**src/rtl/parameterized_updown_modulo_counter_if.sv**
```systemverilog
// Handshake bundle for the up/down modulo counter.
// Master drives control/data (clear, load, data_in, enable, up_dn,
// step, limit, clear_flags); slave returns count, tc, flags and
// the at_limit/at_zero compares.
interface parameterized_updown_modulo_counter_if #(
    parameter int WIDTH      = 8,
    parameter int STEP_WIDTH = 4
);
    logic                  clear;
    logic                  load;
    logic [WIDTH-1:0]      data_in;
    logic                  enable;
    logic                  up_dn;
    logic [STEP_WIDTH-1:0] step;
    logic [WIDTH-1:0]      limit;
    logic                  clear_flags;
    logic [WIDTH-1:0]      count;
    logic                  tc;
    logic                  ovf_flag;
    logic                  unf_flag;
    logic                  at_limit;
    logic                  at_zero;

    modport master (
        output clear, load, data_in, enable, up_dn,
        output step, limit, clear_flags,
        input  count, tc, ovf_flag, unf_flag,
        input  at_limit, at_zero
    );

    modport slave (
        input  clear, load, data_in, enable, up_dn,
        input  step, limit, clear_flags,
        output count, tc, ovf_flag, unf_flag,
        output at_limit, at_zero
    );
endinterface

```
**src/rtl/parameterized_updown_modulo_counter.sv**
```systemverilog
// Loadable up/down counter, programmable step and modulo limit,
// wrap or saturate build. Ports: clk, rst_n (async active-low),
// bus (slave modport: controls in, count/tc/flags/compares out).
module parameterized_updown_modulo_counter #(
    parameter int WIDTH      = 8,
    parameter int STEP_WIDTH = 4,
    parameter int SATURATE   = 0
) (
    input  logic clk,
    input  logic rst_n,
    parameterized_updown_modulo_counter_if.slave bus
);
    localparam int W1 = WIDTH + 1;

    logic [WIDTH-1:0] r_count;
    logic             r_tc;
    logic             r_ovf;
    logic             r_unf;

    logic [W1-1:0] w_cnt;
    logic [W1-1:0] w_lim;
    logic [W1-1:0] w_lim_p1;
    logic [W1-1:0] w_step;
    logic [W1-1:0] w_s;
    logic [W1-1:0] w_din;
    logic [W1-1:0] w_load;
    logic [W1-1:0] w_sum;
    logic [W1-1:0] w_up_wrap;
    logic [W1-1:0] w_dn;
    logic [W1-1:0] w_dn_wrap;
    logic [W1-1:0] w_nxt;
    logic          w_ev_up;
    logic          w_ev_dn;
    logic          w_unused;

    // Everything is widened by one bit so sums never wrap.
    assign w_cnt    = {1'b0, r_count};
    assign w_lim    = {1'b0, bus.limit};
    assign w_din    = {1'b0, bus.data_in};
    assign w_lim_p1 = w_lim + {{WIDTH{1'b0}}, 1'b1};
    assign w_step   = {{(W1-STEP_WIDTH){1'b0}}, bus.step};

    assign w_s    = (w_step > w_lim) ? w_lim : w_step;
    assign w_load = (w_din > w_lim) ? w_lim : w_din;

    assign w_sum     = w_cnt + w_s;
    assign w_up_wrap = w_sum - w_lim_p1;
    assign w_dn      = w_cnt - w_s;
    assign w_dn_wrap = w_cnt + w_lim_p1 - w_s;

    always_comb begin
        w_nxt   = w_cnt;
        w_ev_up = 1'b0;
        w_ev_dn = 1'b0;
        if (bus.load) begin
            w_nxt = w_load;
        end else if (bus.enable) begin
            if (w_cnt > w_lim) begin
                // Limit was lowered under the count: pull back in range.
                w_nxt   = (SATURATE != 0) ? w_lim : '0;
                w_ev_up = 1'b1;
            end else if (w_s == '0) begin
                w_nxt = w_cnt;
            end else if (bus.up_dn) begin
                if (w_sum > w_lim) begin
                    w_nxt   = (SATURATE != 0) ? w_lim : w_up_wrap;
                    w_ev_up = 1'b1;
                end else begin
                    w_nxt = w_sum;
                end
            end else begin
                if (w_cnt < w_s) begin
                    w_nxt   = (SATURATE != 0) ? '0 : w_dn_wrap;
                    w_ev_dn = 1'b1;
                end else begin
                    w_nxt = w_dn;
                end
            end
        end
    end

    // The top bit of w_nxt is always zero once the range is resolved.
    assign w_unused = w_nxt[WIDTH];

    always_ff @(posedge clk or negedge rst_n) begin
        if (!rst_n) begin
            r_count <= '0;
            r_tc    <= 1'b0;
            r_ovf   <= 1'b0;
            r_unf   <= 1'b0;
        end else if (bus.clear) begin
            r_count <= '0;
            r_tc    <= 1'b0;
            r_ovf   <= 1'b0;
            r_unf   <= 1'b0;
        end else begin
            r_count <= w_nxt[WIDTH-1:0];
            r_tc    <= w_ev_up | w_ev_dn;
            // A flag set on this edge beats clear_flags.
            r_ovf   <= w_ev_up | (r_ovf & ~bus.clear_flags);
            r_unf   <= w_ev_dn | (r_unf & ~bus.clear_flags);
        end
    end

    assign bus.count    = r_count;
    assign bus.tc       = r_tc;
    assign bus.ovf_flag = r_ovf;
    assign bus.unf_flag = r_unf;
    assign bus.at_limit = (r_count == bus.limit);
    assign bus.at_zero  = (r_count == '0);
endmodule
```
**src/flat_wrapper.sv**
```systemverilog
// flat-port wrapper written by rule: the top's interface ports become plain ports
module parameterized_updown_modulo_counter_flat 
#(
    parameter int WIDTH      = 8,
    parameter int STEP_WIDTH = 4,
    parameter int SATURATE   = 0
)
  (clk, rst_n, bus_clear, bus_load, bus_data_in, bus_enable, bus_up_dn, bus_step, bus_limit, bus_clear_flags, bus_count, bus_tc, bus_ovf_flag, bus_unf_flag, bus_at_limit, bus_at_zero);
  parameterized_updown_modulo_counter_if #(.WIDTH(WIDTH), .STEP_WIDTH(STEP_WIDTH)) bus_i ();
  input  logic clk;
  input  logic rst_n;
  input wire logic [$bits(bus_i.clear)-1:0] bus_clear;
  input wire logic [$bits(bus_i.load)-1:0] bus_load;
  input wire logic [$bits(bus_i.data_in)-1:0] bus_data_in;
  input wire logic [$bits(bus_i.enable)-1:0] bus_enable;
  input wire logic [$bits(bus_i.up_dn)-1:0] bus_up_dn;
  input wire logic [$bits(bus_i.step)-1:0] bus_step;
  input wire logic [$bits(bus_i.limit)-1:0] bus_limit;
  input wire logic [$bits(bus_i.clear_flags)-1:0] bus_clear_flags;
  output wire logic [$bits(bus_i.count)-1:0] bus_count;
  output wire logic [$bits(bus_i.tc)-1:0] bus_tc;
  output wire logic [$bits(bus_i.ovf_flag)-1:0] bus_ovf_flag;
  output wire logic [$bits(bus_i.unf_flag)-1:0] bus_unf_flag;
  output wire logic [$bits(bus_i.at_limit)-1:0] bus_at_limit;
  output wire logic [$bits(bus_i.at_zero)-1:0] bus_at_zero;
  assign bus_i.clear = bus_clear;
  assign bus_i.load = bus_load;
  assign bus_i.data_in = bus_data_in;
  assign bus_i.enable = bus_enable;
  assign bus_i.up_dn = bus_up_dn;
  assign bus_i.step = bus_step;
  assign bus_i.limit = bus_limit;
  assign bus_i.clear_flags = bus_clear_flags;
  assign bus_count = bus_i.count;
  assign bus_tc = bus_i.tc;
  assign bus_ovf_flag = bus_i.ovf_flag;
  assign bus_unf_flag = bus_i.unf_flag;
  assign bus_at_limit = bus_i.at_limit;
  assign bus_at_zero = bus_i.at_zero;
  parameterized_updown_modulo_counter #(.WIDTH(WIDTH), .STEP_WIDTH(STEP_WIDTH), .SATURATE(SATURATE)) u_core (.clk(clk), .rst_n(rst_n), .bus(bus_i));
endmodule
```
**config.mk**
```make
export PLATFORM = ihp-sg13g2
export DESIGN_NAME = parameterized_updown_modulo_counter_flat
export DESIGN_NICKNAME = d
export VERILOG_FILES = /design/src/rtl/parameterized_updown_modulo_counter_if.sv /design/src/rtl/parameterized_updown_modulo_counter.sv /design/src/flat_wrapper.sv
export SDC_FILE = /design/constraint.sdc
export NUM_CORES = 1
export LEC_CHECK = 0
export BUFFER_PORTS_ARGS = -buffer_cell sg13g2_buf_1
export CAP_MARGIN = 30
export CORE_MARGIN = 22
export CORE_UTILIZATION = 60
export CTS_CLUSTER_SIZE = 6
export DETAILED_ROUTE_END_ITERATION = 6
export PLACE_DENSITY_LB_ADDON = 0.08
export SLEW_MARGIN = 20
export SYNTH_ARGS = -nofsm -noshare
export SYNTH_HDL_FRONTEND = slang
export SYNTH_SLANG_ARGS = --single-unit
```
**constraint.sdc**
```tcl
create_clock -name clk -period 5.5 [get_ports clk]
set_input_delay 1.1 -clock clk [delete_from_list [all_inputs] [get_ports clk]]
set_output_delay 1.1 -clock clk [all_outputs]
set_load 0.01 [all_outputs]
```
**ihp-sg13g2_excerpts/config.mk**
```make
# From ihp-sg13g2/config.mk (excerpt)
# A value set with ?= is a default, which the design's own settings replace.
export DONT_USE_CELLS += \
sg13g2_lgcp_1 \
sg13g2_sighold \
sg13g2_slgcp_1 \
sg13g2_dfrbp_2
export IO_PLACER_V ?= Metal2
export IO_PLACER_H ?= Metal3
export CORE_MARGIN ?= 17.5
export PLACE_DENSITY ?= 0.65
export MIN_ROUTING_LAYER    ?= Metal2
export MAX_ROUTING_LAYER    ?= Metal5
```
**ihp-sg13g2_excerpts/tech.lef**
```lef
# From ihp-sg13g2/lef/sg13g2_tech.lef (excerpt)
LAYER Metal2
  TYPE ROUTING ;
  DIRECTION VERTICAL ;
  PITCH 0.48 ;
  WIDTH 0.20 ;
END Metal2
LAYER Metal3
  TYPE ROUTING ;
  DIRECTION HORIZONTAL ;
  PITCH 0.42 ;
  WIDTH 0.20 ;
END Metal3
LAYER Metal4
  TYPE ROUTING ;
  DIRECTION VERTICAL ;
  PITCH 0.48 ;
  WIDTH 0.20 ;
END Metal4
LAYER Metal5
  TYPE ROUTING ;
  DIRECTION HORIZONTAL ;
  PITCH 0.42 ;
  WIDTH 0.20 ;
END Metal5
# From ihp-sg13g2/lef/sg13g2_stdcell.lef (excerpt)
SITE CoreSite
  CLASS CORE ;
  SIZE 0.48 BY 3.78 ;
END CoreSite
```
**ihp-sg13g2_excerpts/setRC.tcl**
```tcl
# From ihp-sg13g2/setRC.tcl (excerpt)
# kohm/um and pF/um, for estimates until the routed wires are extracted.
set_layer_rc -layer Metal2 -resistance 2.53519E-03 -capacitance 1.69121E-04
set_layer_rc -layer Metal3 -resistance 1.54329E-03 -capacitance 1.82832E-04
set_layer_rc -layer Metal4 -resistance 6.31424E-04 -capacitance 1.66454E-04
set_layer_rc -layer Metal5 -resistance 6.84051E-04 -capacitance 8.57431E-05
set_wire_rc -signal -resistance 2.07259E-03 -capacitance 1.73072E-04
set_wire_rc -clock -resistance 2.48603E-03 -capacitance 1.44812E-04
```
**ihp-sg13g2_excerpts/cells.lib**
```liberty
/* Parts of the Liberty data used for synthesis and timing (excerpt, values as in the source).
   Cells: for some kinds of gate, the type with the most instances after synthesis (run 1). It also
   covers part of the worst setup path after synthesis (run 1). Delay tables are given for some arcs
   of that path. Other cells, attributes and tables are omitted. */
/* ihp-sg13g2/lib/sg13g2_stdcell_typ_1p20V_25C.lib */
library (sg13g2_stdcell_typ_1p20V_25C) {
  delay_model : table_lookup;
  capacitive_load_unit (1,pf);
  leakage_power_unit : "1pW";
  time_unit : "1ns";
  voltage_unit : "1V";
  nom_temperature : 25;
  nom_voltage : 1.2;
  operating_conditions (sg13g2_stdcell_typ_1p20V_25C) {
    process : 1;
    temperature : 25;
    voltage : 1.2;
  }
  lu_table_template (TIMING_DELAY_7x7ds1) {
    variable_1 : input_net_transition;
    variable_2 : total_output_net_capacitance;
  }
  cell (sg13g2_buf_8) {
    area : 23.5872;
    pin (X) {
      direction : "output";
      function : "A";
      timing () {
        related_pin : "A";
        timing_sense : positive_unate;
        timing_type : combinational;
        cell_fall (TIMING_DELAY_7x7ds1) {
          index_1 ("0.0186, 0.0966, 0.174, 0.3294, 0.6408, 1.263, 2.5074");
          index_2 ("0.001, 0.1872, 0.312, 0.5184, 0.864, 1.44, 2.4");
          values ( \
            "0.0630408, 0.128584, 0.164302, 0.222447, 0.319423, 0.480942, 0.749679", \
            "0.100198, 0.166951, 0.202729, 0.260967, 0.357986, 0.519298, 0.787991", \
            "0.124937, 0.193854, 0.229647, 0.287936, 0.384826, 0.546217, 0.814808", \
            "0.160674, 0.234479, 0.270332, 0.328381, 0.425315, 0.58644, 0.855168", \
            "0.209615, 0.292884, 0.329405, 0.386781, 0.483137, 0.643491, 0.912004", \
            "0.270826, 0.368124, 0.405768, 0.465241, 0.5607, 0.720198, 0.98756", \
            "0.347584, 0.465706, 0.509064, 0.569767, 0.666411, 0.82741, 1.09411" \
          );
        }
      }
    }
    pin (A) {
      direction : "input";
      capacitance : 0.00856578;
    }
  }
  cell (sg13g2_nand2_1) {
    area : 7.2576;
    cell_leakage_power : 81.2456;
    pin (Y) {
      direction : "output";
      function : "!(A*B)";
    }
    pin (A) {
      direction : "input";
      capacitance : 0.00288593;
    }
    pin (B) {
      direction : "input";
      capacitance : 0.00297812;
    }
  }
  cell (sg13g2_nor2_1) {
    area : 7.2576;
    cell_leakage_power : 82.9235;
    pin (Y) {
      direction : "output";
      function : "!(A+B)";
    }
    pin (A) {
      direction : "input";
      capacitance : 0.00304068;
    }
    pin (B) {
      direction : "input";
      capacitance : 0.00291906;
    }
  }
  cell (sg13g2_o21ai_1) {
    area : 9.072;
    cell_leakage_power : 126.64;
    pin (Y) {
      direction : "output";
      function : "!((A1+A2)*B1)";
      timing () {
        related_pin : "A1";
        timing_sense : negative_unate;
        timing_type : combinational;
        cell_fall (TIMING_DELAY_7x7ds1) {
          index_1 ("0.0186, 0.0966, 0.174, 0.3294, 0.6408, 1.263, 2.5074");
          index_2 ("0.001, 0.0234, 0.039, 0.0648, 0.108, 0.18, 0.3");
          values ( \
            "0.0463427, 0.141384, 0.206096, 0.312835, 0.491527, 0.788969, 1.28459", \
            "0.0732122, 0.176555, 0.241735, 0.348663, 0.527427, 0.824863, 1.32033", \
            "0.089886, 0.206298, 0.274053, 0.382101, 0.560917, 0.858647, 1.35448", \
            "0.11147, 0.254549, 0.329951, 0.444608, 0.626838, 0.925009, 1.42063", \
            "0.137592, 0.328458, 0.419869, 0.550991, 0.749079, 1.05726, 1.55546", \
            "0.166737, 0.433131, 0.552685, 0.716619, 0.949946, 1.29328, 1.81636", \
            "0.199399, 0.565233, 0.732938, 0.954609, 1.25187, 1.66783, 2.264" \
          );
        }
      }
    }
    pin (A1) {
      direction : "input";
      capacitance : 0.00337155;
    }
    pin (A2) {
      direction : "input";
      capacitance : 0.0033406;
    }
    pin (B1) {
      direction : "input";
      capacitance : 0.00320963;
    }
  }
  cell (sg13g2_xnor2_1) {
    area : 14.5152;
    pin (Y) {
      direction : "output";
      function : "!(A^B)";
      timing () {
        related_pin : "B";
        timing_sense : non_unate;
        timing_type : combinational;
        cell_rise (TIMING_DELAY_7x7ds1) {
          index_1 ("0.0186, 0.0966, 0.174, 0.3294, 0.6408, 1.263, 2.5074");
          index_2 ("0.001, 0.0234, 0.039, 0.0648, 0.108, 0.18, 0.3");
          values ( \
            "0.04714, 0.18021, 0.270233, 0.418857, 0.667403, 1.08137, 1.77114", \
            "0.0754391, 0.216223, 0.306536, 0.455278, 0.70431, 1.11826, 1.80917", \
            "0.0931871, 0.250497, 0.341779, 0.490536, 0.739384, 1.15429, 1.84316", \
            "0.117208, 0.310498, 0.410206, 0.56315, 0.812356, 1.22616, 1.91621", \
            "0.149833, 0.402467, 0.524303, 0.697577, 0.959387, 1.37655, 2.06584", \
            "0.191337, 0.52849, 0.685582, 0.903255, 1.20989, 1.66133, 2.36013", \
            "0.243792, 0.692733, 0.905899, 1.19166, 1.58563, 2.13011, 2.91259" \
          );
        }
      }
    }
    pin (A) {
      direction : "input";
      capacitance : 0.00562179;
    }
    pin (B) {
      direction : "input";
      capacitance : 0.00508831;
    }
  }
}
```
# Word level (Yosys, flattened, before mapping)
# Index checks and enable logic that the tools add are counted.
# word_totals
regBits	11
latch_bits	0
mem_bits_rw	0
mem_bits_ro	0
in_bits	27
output_inout_bits	13
elab_cells	52
memories	0
# classes
add_sub_neg	6
multipliers	0
div	0
magnitude_cmp	5
n_eq_ne	2
n_shift	0
n_mux	25
bitwise_logic	6
reduce_logical	4
# op_table
cell	count
$mux W8	10
$sub A8 B8 Y8	3
$gt A8 B8 Y1	2
$mux W1	15
$add A8 B8 Y9	1
$gt A9 B8 Y1	1
$logic_not A9 Y1	1
$lt A8 B9 Y1	1
$add A8 B1 Y8 const B	1
$add A8 B8 Y8	1
$eq A8 B8 Y1	1
$gt A4 B8 Y1	1
$logic_not A8 Y1	1
$ne A4 B3 Y1 const B	1
$or A1 B1 Y1	3
$reduce_bool A3 Y1	1
$and A1 B1 Y1	2
$reduce_and A2 Y1	1
$not A1 Y1	1

# Logic depth before layout (Yosys ltp)
# Gate-level depths: netlist (run 1).
# depth
depth_word	12
ltp_mapped	19
mapped_depth_nobuf	14

# Worst setup path before layout (run 1)
# Ideal clock, no wire load.
# synth_timing
path_type	input -> register
start	input bus_limit[7]
end	register u_core.r_count[0] (netlist: u_core.bus.count[0])
t_arrival_ps	3394
required_time_ps	5371
setup_slack_ps	1977
cell_stages	18
path_buffers	4
path_cell_list	buf_8 > or4_1 > buf_1 > o21ai_1 > a21o_1 > buf_2 > o21ai_1 > a221oi_1 > nor2_2 > xnor2_1 > nand4_1 > a221oi_1 > a21oi_1 > and3_1 > buf_4 > a21oi_1 > mux2_1 > o21ai_1
# synth_between
elab_chain_len	11
elab_cells_between_ends	22
# synth_lines
item	line_no	rtl
start, declared	flat_wrapper.sv:18	input wire logic [$bits(bus_i.limit)-1:0] bus_limit;
$gt A4 B8 Y1	parameterized_updown_modulo_counter.sv:43	assign w_s = (w_step > w_lim) ? w_lim : w_step;
$mux W8	parameterized_updown_modulo_counter.sv:43	
$add A8 B8 Y9	parameterized_updown_modulo_counter.sv:46	assign w_sum = w_cnt + w_s;
$sub A8 B8 Y8 or $gt A9 B8 Y1 (tied branches)	parameterized_updown_modulo_counter.sv:47, parameterized_updown_modulo_counter.sv:65	
$mux W8	parameterized_updown_modulo_counter.sv:65	if (w_sum > w_lim) begin
$mux W8	parameterized_updown_modulo_counter.sv:64	end else if (bus.up_dn) begin
$mux W8	parameterized_updown_modulo_counter.sv:62	end else if (w_s == '0) begin
$mux W8	parameterized_updown_modulo_counter.sv:58	if (w_cnt > w_lim) begin
$mux W8	parameterized_updown_modulo_counter.sv:57	end else if (bus.enable) begin
$mux W8	parameterized_updown_modulo_counter.sv:55	if (bus.load) begin
$mux W8	parameterized_updown_modulo_counter.sv:91	end else if (bus.clear) begin
end signal, assigned	parameterized_updown_modulo_counter.sv:97	r_count <= w_nxt[WIDTH-1:0];
end, declared	parameterized_updown_modulo_counter.sv:15	logic [WIDTH-1:0] r_count;
# Several ways; a longest one is shown, not always the timed one. The select of a mux whose other input is x is not followed.
# A chain may end at the register's enable or synchronous reset.

# Final worst setup path (run 1)
# layout_timing
start	input bus_step[2]
end	register u_core.r_count[7] (netlist: u_core.bus.count[7])
# layout_between
elab_chain_len	11
elab_cells_between_ends	19
# layout_lines
item	line_no	rtl
start, declared	flat_wrapper.sv:17	input wire logic [$bits(bus_i.step)-1:0] bus_step;
$gt A4 B8 Y1	parameterized_updown_modulo_counter.sv:43	
$mux W8 (*)	parameterized_updown_modulo_counter.sv:43	
$add A8 B8 Y9	parameterized_updown_modulo_counter.sv:46	
$sub A8 B8 Y8 or $gt A9 B8 Y1 (tied branches)	parameterized_updown_modulo_counter.sv:47, parameterized_updown_modulo_counter.sv:65	
$mux W8	parameterized_updown_modulo_counter.sv:65	
$mux W8	parameterized_updown_modulo_counter.sv:64	
$mux W8	parameterized_updown_modulo_counter.sv:62	
$mux W8	parameterized_updown_modulo_counter.sv:58	
$mux W8	parameterized_updown_modulo_counter.sv:57	
$mux W8	parameterized_updown_modulo_counter.sv:55	
$mux W8	parameterized_updown_modulo_counter.sv:91	
# Every way passes the cells marked *; elsewhere a longest branch is shown, timed or not. The select of a mux whose other input is x is not followed.

# Use of the excerpt's cells after synthesis (run 1)
# synth_cell_usage
cell	count	total_area_um2
o21ai_1	66	598.8
nor2_1	66	479.0
nand2_1	58	420.9
xnor2_1	44	638.7
buf_8	2	47.2
types not in the excerpt (31)	371	4165.1
all cells	607	6349.6

# Worst setup path after synthesis (run 1), arc by arc
# Ideal clock, no wire load.
# synth_path_start
path_type	input -> register
input_arrival_ns	1.1000
# synth_path_arcs
cell	arc	edge_in_out	in_slew_ns	fanout	load_cap_pF	arc_delay_ns	out_arrival_ns
buf_8	A to X	fall to fall	0.0000	9	0.0284	0.0638	1.1638
or4_1	A to X	fall to fall	0.0256	1	0.0022	0.1935	1.3572
buf_1	A to X	fall to fall	0.0396	5	0.0156	0.0976	1.4549
o21ai_1	A1 to Y	fall to rise	0.0572	2	0.0085	0.1339	1.5888
a21o_1	B1 to X	rise to rise	0.1232	1	0.0027	0.0994	1.6882
buf_2	A to X	rise to rise	0.0285	9	0.0279	0.1021	1.7902
o21ai_1	A1 to Y	rise to fall	0.0675	2	0.0060	0.0856	1.8758
a221oi_1	A2 to Y	fall to rise	0.0668	3	0.0127	0.2419	2.1177
nor2_2	A to Y	rise to fall	0.2268	3	0.0130	0.1037	2.2214
xnor2_1	B to Y	fall to rise	0.0701	7	0.0240	0.2074	2.4288
nand4_1	D to Y	rise to fall	0.2262	2	0.0059	0.1769	2.6057
a221oi_1	B1 to Y	fall to rise	0.1199	2	0.0066	0.1796	2.7853
a21oi_1	A2 to Y	rise to fall	0.1529	2	0.0053	0.1081	2.8934
and3_1	C to X	fall to fall	0.0660	1	0.0036	0.0992	2.9927
buf_4	A to X	fall to fall	0.0250	7	0.0222	0.0802	3.0729
a21oi_1	A2 to Y	fall to rise	0.0320	1	0.0051	0.0840	3.1569
mux2_1	S to X	rise to fall	0.0740	1	0.0032	0.1687	3.3256
o21ai_1	A2 to Y	fall to rise	0.0363	1	0.0014	0.0681	3.3937
# synth_path_end
t_arrival_ns	3.3937
required_time_ns	5.3707
setup_slack_ns	1.9770

==> results_dict.tcl, run 1 <==
set metrics [dict create \
    post-dp-hpwl_um 13710 \
    hp-class "flip-flop to flip-flop" \
    yosys.area.top_type "xnor2_1" \
    power_density_mw_per_mm2 92.39 \
    drive_gt1_frac 0.01585 \
    synthTopCellsByCount "nor2_1 (66), o21ai_1 (66), nand2_1 (58), xnor2_1 (44), a21oi_1 (43)" \
    fin_nets 659 \
    startpoint "bus_step[2]" \
    crit_fanout 8 \
    htree_levels 1 \
    ctsResizeCount 0 \
    port_buffers 39 \
    numCtsBuffers 3 \
    synth_seq_area_share 0.08487 \
    drt_wl_total_um 16600 \
    synth_seq_cells 11 \
    start_kind "input port" \
    vias_per_cell 7.122 \
    ys_top_cells_by_area "xnor2_1 (10%), o21ai_1 (9.4%), dfrbpq_1 (8.5%)" \
    min_period_ns 4.355 \
    fanout_violations 0 \
    total_power_uw 597.3 \
    drt_iter0_markers 385 \
    synth.avg_cell_area_um2 10.46 \
    r2r-start "u_core.bus.count[0]$_DFFE_PN0P_" \
    syn2layout_area_growth_pct 1.800 \
    start_util 0.6057 \
    synth_cell_types 36 \
    setup.worst_path.end "u_core.bus.count[7]$_DFFE_PN0P_" \
    place_congestion 0.5424 \
    drc 0 \
    core.rowCount 27 \
    skew_ns 0.008585 \
    diodes 0 \
    core_mm2 0.01048 \
    grt_pass1_vias 4200 \
    slew_viol_final 0 \
    grt_first_pass_wirelength_um 26140 \
    clk_pin_slew_ns 0.06 \
    criticalPathCategory "input port to flip-flop" \
    cts-hold-fix-buffers 0 \
    p_leak_uw 0.2700 \
    antenna_left 0 \
    fillers 634 \
    die_w_um 146.9 \
    synth_flop_cell "dfrbpq_1" \
    n_tap_cell 0 \
    ir_drop_v 0.001496 \
    hold_violations 0 \
    dieArea_mm2 0.02157 \
    io_pins 40 \
    grtUsageTotal 0.1032 \
    syn_nets 634 \
    max_clock_freq_mhz 229.6 \
    dr.pass1.iters 5 \
    period_share 0.7919 \
    worstRegToRegCells 14 \
    arrival_ns 4.40 \
    drv_cap 0 \
    synth_area_mm2 0.006350 \
    clockBufferDepth 2 \
    r2r_slack_ns 2.45 \
    tritoncts "built" \
    root_buffer "buf_4" \
    fin_tns_setup_ns 0 \
    cp_data_required_time_ns 5.54 \
    reg2reg_to "u_core.bus.count[7]$_DFFE_PN0P_" \
    fp.dieH_um 146.9 \
    worst_pin_slew_ns 0.6004 \
    post-cts-setup-buffer-count 0 \
    synth_top_area_share 0.1006 \
    yosysWarnings 1 \
    antenna_found_initial 0 \
    relSlewSlack 0.7605 \
    numClockSinks 11 \
    end_kind "flip-flop" \
    outcome "complete, no violations" \
    vias 4494 \
    synthCells 607 \
    clk_latency_ns 0.18 \
    grt_max_degree 9 \
    setup_viol 0 \
    rsz0062_at_grt "false" \
    grt-ovfl-total 0 \
    wl_per_cell_um 26.31 \
]
[worst max-delay path, stage by stage]
cell	delay (ns)
buf_1	0.10
buf_1	0.14
a221oi_1	0.44
a21oi_1	0.21
a221oi_1	0.54
a22oi_1	0.28
nor2_2	0.14
xnor2_1	0.27
a21oi_1	0.12
a221oi_1	0.35
a21o_1	0.21
or3_1	0.08
nand4_1	0.15
xnor2_1	0.14
a221oi_1	0.13
[worst min-delay path by stage]
stage,startpoint,to,slack [ns],cells past startpoint
after global placement,u_core.bus.ovf_flag$_DFF_PN0_,u_core.bus.ovf_flag$_DFF_PN0_,0.29,2
after detailed placement,u_core.bus.ovf_flag$_DFF_PN0_,u_core.bus.ovf_flag$_DFF_PN0_,0.30,2
after CTS,u_core.bus.ovf_flag$_DFF_PN0_,u_core.bus.ovf_flag$_DFF_PN0_,0.32,2
final,u_core.bus.ovf_flag$_DFF_PN0_,u_core.bus.ovf_flag$_DFF_PN0_,0.31,2
after global routing,u_core.bus.ovf_flag$_DFF_PN0_,u_core.bus.ovf_flag$_DFF_PN0_,0.34,2
after floorplan,u_core.bus.ovf_flag$_DFF_PN0_,u_core.bus.ovf_flag$_DFF_PN0_,0.30,2
[metal layers]
metal / routed length (µm) / global-route usage / part of all wire / up-vias
Metal2: 7503 / 0.2433 / 0.45 / 2087
Metal4: 1152 / 0.003903 / 0.069 / 2
Metal5: 4 / 0 / 0.00024 / -
Metal1: - / - / - / 2182
Metal3: 7941 / 0.1736 / 0.48 / 223
[final cells by class]
class | count | area, µm² | share of cell area
multi-input cells | 507 | 5140 | 0.7951
repair buffers | 76 | 551.6 | 0.08532
inverters | 33 | 185.1 | 0.02863
clock buffers | 3 | 43.55 | 0.006736
clock inverters | 1 | 5.443 | 0.0008420
flip-flops and latches | 11 | 538.9 | 0.08336
[sequential cells by signal (all words and copies together), names as in the netlist]
register	cells
u_core.bus.tc	1
u_core.bus.count	8
u_core.bus.ovf_flag	1
u_core.bus.unf_flag	1
[cell families after synthesis]
| family | count (synthesis) | synth area share |
|---|---|---|
| AO/OA/AOI/OAI | 167 | 0.2728 |
| multiplexers | 12 | 0.03429 |
| buffers and inverters | 89 | 0.1057 |
| flip-flops | 11 | 0.08487 |
| XOR/XNOR | 50 | 0.1143 |
| AND/OR/NAND/NOR | 278 | 0.3880 |
[placed cells by master, fill, tap and decap left out]
cell type	synthesis	routed
o21ai_1	66	66
or3_1	7	7
nand2_2	1	1
nand3_1	24	24
nand2_1	58	58
a21oi_1	43	43
nor2_1	66	66
or2_1	9	9
nor3_1	21	21
buf_4	3	3
nand3b_1	6	6
nor2_2	1	1
nand4_1	17	17
inv_4	1	1
a22oi_1	21	21
nor3_2	1	1
xor2_1	6	6
nor2b_1	12	12
dfrbpq_1	11	11
and4_1	2	2
xnor2_1	44	44
and3_1	6	6
nand2b_1	14	14
inv_1	32	33
buf_1	37	76
a21oi_2	1	1
and2_1	19	19
a21o_1	12	12
or4_1	2	2
nor4_1	10	10
and3_2	1	1
a221oi_1	24	24
mux2_1	12	12
nor4_2	1	1
[per-stage QoR]
stage	instance area [µm²]	setup slack, ns	utilization	cells	hold WS, ns
after floorplan	6350	1.977	-	607	0.2998
after global placement	6416	1.230	0.6120	627	0.2902
after detailed placement	6416	1.063	0.6120	627	0.3040
after CTS	6465	1.211	0.6166	631	0.3174
after global routing	6465	0.8069	0.6166	631	0.3376
final	6465	1.145	0.6166	631	0.3125
[power by group]
group / internal [µW] / total (µW) / switching [µW]
registers: 122 / 132 / 9.97
logic: 158 / 422 / 264
clock network: 20.7 / 43.3 / 22.4
No activity file was read; power rests on OpenSTA's default activity.
==> run 2, diff against run 1 <==
==> constraint.sdc (replaced) <==
create_clock -name clk -period 4.1 [get_ports clk]
set_input_delay 0.82 -clock clk [delete_from_list [all_inputs] [get_ports clk]]
set_output_delay 0.82 -clock clk [all_outputs]
set_load 0.01 [all_outputs]
==> results_dict.tcl, run 2 (synthesis gave the netlist of run 1 again) <==
set metrics [dict create \
    final_area_mm2 0.006516 \
    start_util 0.6057 \
    clk_latency_ns 0.17 \
    startpoint "bus_limit[2]" \
    wl_per_cell_um 25.81 \
    hold_start "u_core.bus.ovf_flag$_DFF_PN0_" \
    fanout_violations 0 \
    core.rowCount 27 \
    cp_num_buf_inv 4 \
    antenna_left 0 \
    clk_pin_slew_ns 0.05 \
    place_congestion 0.5396 \
    cts-hold-fix-buffers 0 \
    fp.dieH_um 146.9 \
    antenna_found_initial 0 \
    grt_pass1_vias 4233 \
    max_clock_freq_mhz 261.1 \
    port_buffers 39 \
    cpPeakStageDelay_ns 0.32 \
    largest_register_ffs 8 \
    hp-class "flip-flop to flip-flop" \
    postPlaceCellArea_mm2 0.006467 \
    fillers 630 \
    slew_viol_final 0 \
    vias 4474 \
    ctsResizeCount 0 \
    holdPathStages 2 \
    relSlewSlack 0.8214 \
    ir_drop_v 0.002135 \
    io_pins 40 \
    post-dp-hpwl_um 13920 \
    diodes 0 \
    reg2reg_to "u_core.bus.count[0]$_DFFE_PN0P_" \
    numCtsBuffers 3 \
    dieArea_mm2 0.02157 \
    criticalPathCategory "input port to flip-flop" \
    root_buffer "buf_4" \
    arrival_ns 3.87 \
    htree_levels 1 \
    min_to "u_core.bus.ovf_flag$_DFF_PN0_" \
    hold_violations 0 \
    drive_gt1_frac 0.01567 \
    worst_pin_slew_ns 0.4479 \
    core_mm2 0.01048 \
    rsz0062_at_grt "false" \
    fin_ws_ns 0.2697 \
    cp_slowest_cell "nand4_1" \
    skew_ns 0.002780 \
    dr.pass1.iters 4 \
    numClockSinks 11 \
    place_ws_ns 0.1716 \
    start_kind "input port" \
    syn2layout_area_growth_pct 2.600 \
    setup_viol 0 \
    fin_tns_setup_ns 0 \
    fin_nets 666 \
    grt_max_degree 9 \
    p_leak_uw 0.2652 \
    grtUsageTotal 0.1024 \
    drt_wl_total_um 16470 \
    drt_iter0_markers 392 \
    die_w_um 146.9 \
    crit_family "compound AO/OA/AOI/OAI gates" \
    cpMostUsedCell "buf_1" \
    r2r-start "u_core.bus.count[0]$_DFFE_PN0P_" \
    clockBufferDepth 2 \
    n_tap_cell 0 \
    post-cts-setup-buffer-count 0 \
    path_cells "buf_1 -> buf_1 -> nand2b_1 -> nand4_1 -> and4_1 -> a221oi_1 -> buf_1 -> buf_1 -> a21o_1 -> nand3_1 -> a22oi_1 -> nand4_1 -> a221oi_1 -> a21oi_1 -> and3_1 -> a21oi_1 -> mux2_1 -> o21ai_1" \
    grt_first_pass_wirelength_um 26050 \
    final_cell_mix "buf_1 (83), nor2_1 (66), o21ai_1 (66), nand2_1 (58), xnor2_1 (44)" \
    cp_data_required_time_ns 4.14 \
    vias_per_cell 7.013 \
    power_density_mw_per_mm2 121.9 \
    layout_commonest_cell "buf_1" \
    tritoncts "built" \
    crit_fanout 8 \
    grt-ovfl-total 0 \
    drv_cap 0 \
    period_share 0.9342 \
    r2r_slack_ns 1.21 \
    end_kind "flip-flop" \
    worstRegToRegCells 15 \
    min_period_ns 3.830 \
    outcome "complete, no violations" \
    drc 0 \
]
## run 2: cell count changes in the layout (fill, tap and decap cells not counted), sizes merged
cell and delta:
buf +7
## run 2: worst register-to-register path, stage by stage, from the launching register on
cell,delay [ns]
dfrbpq_1,0.25
and2_1,0.14
and4_1,0.11
a221oi_1,0.15
buf_1,0.20
buf_1,0.18
a21o_1,0.15
nand3_1,0.08
a22oi_1,0.25
nand4_1,0.25
a221oi_1,0.25
a21oi_1,0.14
and3_1,0.20
a21oi_1,0.15
mux2_1,0.19
o21ai_1,0.08
## run 2: final cells by class
class	instances	area, µm²	area share
Clock inverter	1	5.443	0.0008354
Clock buffer	3	43.55	0.006683
Sequential cell	11	538.9	0.08271
Inverter	33	185.1	0.02840
Multi-Input combinational cell	507	5140	0.7889
Timing Repair Buffer	83	602.4	0.09245
## run 2: per-layer routing
layer | up-vias | wire (µm) | track usage | part of all wire
Metal3 | 227 | 7778 | 0.1702 | 0.47
Metal1 | 2196 | - | - | -
Metal4 | 2 | 1052 | 0.001084 | 0.064
Metal2 | 2049 | 7592 | 0.2470 | 0.46
Metal5 | - | 43 | 0 | 0.0026
## run 2: worst max path at each step
stage / cells after the start / to / slack [ns]
final: 18 / u_core.bus.count[0]$_DFFE_PN0P_ / 0.27
after global routing: 18 / u_core.bus.count[0]$_DFFE_PN0P_ / 0.03
after CTS: 18 / u_core.bus.count[0]$_DFFE_PN0P_ / 0.37
after detailed placement: 18 / u_core.bus.count[0]$_DFFE_PN0P_ / 0.17
after global placement: 18 / u_core.bus.count[0]$_DFFE_PN0P_ / 0.26
after floorplan: 18 / u_core.bus.count[0]$_DFFE_PN0P_ / 0.86
## run 2: report_power, final
group | internal (µW) | switching, µW
registers | 164 | 14.9
logic | 213 | 350
clock network | 27.7 | 24.4
## run 2: per-stage QoR
step / hold slack, ns / cells / utilization / total power [µW]
floorplan: 0.2998 / 607 / - / 610.1
global placement: 0.2856 / 634 / 0.6168 / 718.1
detailed placement: 0.2914 / 634 / 0.6168 / 729.1
CTS: 0.3055 / 638 / 0.6215 / 781.9
global route: 0.3370 / 638 / 0.6215 / 853.2
finish: 0.3046 / 638 / 0.6215 / 794.3
==> run 3, diff against run 2 <==
--- a/config.mk
+++ b/config.mk
@@ -5,13 +5,14 @@
 export SDC_FILE = /design/constraint.sdc
 export NUM_CORES = 1
 export LEC_CHECK = 0
+export ABC_AREA = 1
 export BUFFER_PORTS_ARGS = -buffer_cell sg13g2_buf_1
 export CAP_MARGIN = 30
 export CORE_MARGIN = 22
 export CORE_UTILIZATION = 60
 export CTS_CLUSTER_SIZE = 6
 export DETAILED_ROUTE_END_ITERATION = 6
-export PLACE_DENSITY_LB_ADDON = 0.08
+export PLACE_DENSITY = 0.81
 export SLEW_MARGIN = 20
 export SYNTH_ARGS = -nofsm -noshare
 export SYNTH_HDL_FRONTEND = slang
==> results_dict.tcl, run 3 <==
set metrics [dict create \
    outcome "complete, no violations" \
    startpoint "bus_limit[7]" \
    drv_cap 0 \
    fp.dieH_um 131.1 \
    criticalPathCategory "input port to flip-flop" \
    fin_tns_setup_ns 0 \
    crit_fanout 8 \
    fin_ws_ns 0.6790 \
    syn_nets 479 \
    hp-class "flip-flop to flip-flop" \
    grt_pass1_vias 2735 \
    root_buffer "buf_4" \
    synth_flop_cell "dfrbpq_1" \
    dr.pass1.iters 4 \
    port_buffers 39 \
    dieArea_mm2 0.01718 \
    final_area_mm2 0.004712 \
    place_congestion 0.5316 \
    setup.worst_path.end "u_core.bus.count[5]$_DFFE_PN0P_" \
    busiest_layer "Metal2" \
    holdPathStages 2 \
    drt_wl_total_um 9661 \
    yosys.area.top_type "nand2_1" \
    place_ws_ns 0.5769 \
    cp_slowest_cell "xnor2_1" \
    rsz0062_at_grt "false" \
    grt.metal3_usage 0.1295 \
    fanout_violations 0 \
    cpMostUsedCell "nand2_2" \
    die_w_um 131.1 \
    ys_top_cells_by_area "nand2_1 (17%), xnor2_1 (12%), dfrbpq_1 (12%)" \
    dr_wl_metal3_um 4640 \
    end_kind "flip-flop" \
    antenna_found_initial 0 \
    htree_levels 1 \
    synthTopCellsByCount "nand2_1 (104), inv_1 (43), nor2_1 (42), xnor2_1 (38), a21oi_1 (34)" \
    antenna_left 0 \
    reg2reg_to "u_core.bus.count[5]$_DFFE_PN0P_" \
    worst_pin_slew_ns 0.3674 \
    postPlaceCellArea_mm2 0.004663 \
    core_mm2 0.007225 \
    synth_seq_area_share 0.1185 \
    grtUsageTotal 0.07613 \
    slew_viol_final 0 \
    synth_top_area_share 0.1660 \
    clk_latency_ns 0.17 \
    layout_commonest_cell "nand2_1" \
    yosysWarnings 1 \
    grt-ovfl-total 0 \
    cp_data_required_time_ns 4.14 \
    syn2layout_area_growth_pct 3.590 \
    ctsResizeCount 0 \
    fin_nets 512 \
    clockBufferDepth 2 \
    numClockSinks 11 \
    relSlewSlack 0.8535 \
    r2r-start "u_core.bus.count[1]$_DFFE_PN0P_" \
    drt_iter0_markers 156 \
    largest_register_ffs 8 \
    period_share 0.8344 \
    synth_seq_cells 11 \
    hold_violations 0 \
    synth_cell_types 31 \
    cpPeakStageDelay_ns 0.20 \
    grt_first_pass_wirelength_um 15720 \
    clk_pin_slew_ns 0.04 \
    max_clock_freq_mhz 292.3 \
    final_cell_mix "nand2_1 (104), buf_1 (46), inv_1 (44), nor2_1 (42), xnor2_1 (38)" \
    core.rowCount 22 \
    fillers 425 \
    p_leak_uw 0.1739 \
    grt_max_degree 9 \
    wl_metal2_um 4677 \
    synthCells 452 \
    synth_most_common_cell "nand2_1" \
    seq_area_um2 538.9 \
    io_pins 40 \
    arrival_ns 3.46 \
    n_tap_cell 0 \
    wl_per_cell_um 19.96 \
    dr_wl_metal4_um 343 \
    drive_gt1_frac 0.1074 \
    post-cts-setup-buffer-count 0 \
    diodes 0 \
    vias 2844 \
    post-dp-hpwl_um 8420 \
    ir_drop_v 0.001688 \
    grt_use_metal2 0.1796 \
    skew_ns 0.0003892 \
    r2r_slack_ns 1.61 \
    vias_per_cell 5.876 \
    synth.avg_cell_area_um2 10.06 \
    start_util 0.6296 \
    min_period_ns 3.421 \
    synth_area_mm2 0.004549 \
    numCtsBuffers 3 \
    start_kind "input port" \
    multiInputGateArea_mm2 0.003480 \
    setup_viol 0 \
    power_density_mw_per_mm2 123.9 \
    tritoncts "built" \
    cts-hold-fix-buffers 0 \
    grt_use_metal4 0.001348 \
    worstRegToRegCells 23 \
    drc 0 \
]
## run 3: changes by cell type after synthesis, sizes merged, moves of 11 or more
cell    delta
a21o      -11
a221oi    -23
and2      -17
buf       -38
inv       +19
mux2      -12
nand2     +66
nand4     -15
nor2      -12
nor3      -17
o21ai     -36
## run 3: cell families after synthesis
logic type,after synthesis,share of synthesized area
and+or+nand+nor,246,0.4520
AOI/OAI and AO/OA,82,0.1758
DFF,11,0.1185
buffers and inverters,70,0.1165
xor gates and xnor gates,43,0.1372
## run 3: critical path: cells and delay by family
kind                      cells  cell delay [ns]
and+or+nand+nor              22             1.84
buffers and inverters         3             0.39
xor gates and xnor gates      2             0.38
AOI/OAI and AO/OA             1             0.04
## run 3: layout make-up
type / count / area share
clock buffer: 3 / 0.009241
clock inverter: 1 / 0.001155
inverter: 52 / 0.06585
multi-input combinational: 371 / 0.7385
sequential: 11 / 0.1144
timing repair buffer: 46 / 0.07085
## run 3: metrics by stage
| step | util | total power [µW] | cells | hold slack [ns] |
|---|---|---|---|---|
| 3_3_place_gp | 0.6454 | 521.6 | 480 | 0.2913 |
| 5_1_grt | 0.6522 | 630.0 | 484 | 0.3224 |
| 2_1_floorplan | - | 461.6 | 452 | 0.2996 |
| 4_1_cts | 0.6522 | 579.7 | 484 | 0.3038 |
| 6_report | 0.6522 | 583.7 | 484 | 0.2997 |
| 3_5_place_dp | 0.6454 | 529.8 | 480 | 0.2916 |
## run 3: worst min path at each step
stage	slack [ns]	endpoint	from
2_1_floorplan	0.30	u_core.bus.ovf_flag$_DFF_PN0_	u_core.bus.ovf_flag$_DFF_PN0_
3_3_place_gp	0.29	u_core.bus.ovf_flag$_DFF_PN0_	u_core.bus.ovf_flag$_DFF_PN0_
3_5_place_dp	0.29	u_core.bus.unf_flag$_DFF_PN0_	u_core.bus.unf_flag$_DFF_PN0_
4_1_cts	0.30	u_core.bus.unf_flag$_DFF_PN0_	u_core.bus.unf_flag$_DFF_PN0_
5_1_grt	0.32	u_core.bus.unf_flag$_DFF_PN0_	u_core.bus.unf_flag$_DFF_PN0_
6_report	0.30	u_core.bus.unf_flag$_DFF_PN0_	u_core.bus.unf_flag$_DFF_PN0_
## run 3: metal layers
metal	vias up	part of all wire
Metal3	80	0.48
Metal4	0	0.036
Metal2	1247	0.48
Metal1	1517	-
Metal5	-	0
## run 3: power breakdown
| part | switching (µW) | internal [µW] |
|---|---|---|
| combinational | 224 | 137 |
| clock | 21.2 | 27.6 |
| sequential | 14.1 | 160 |
| total | 259 | 324 |
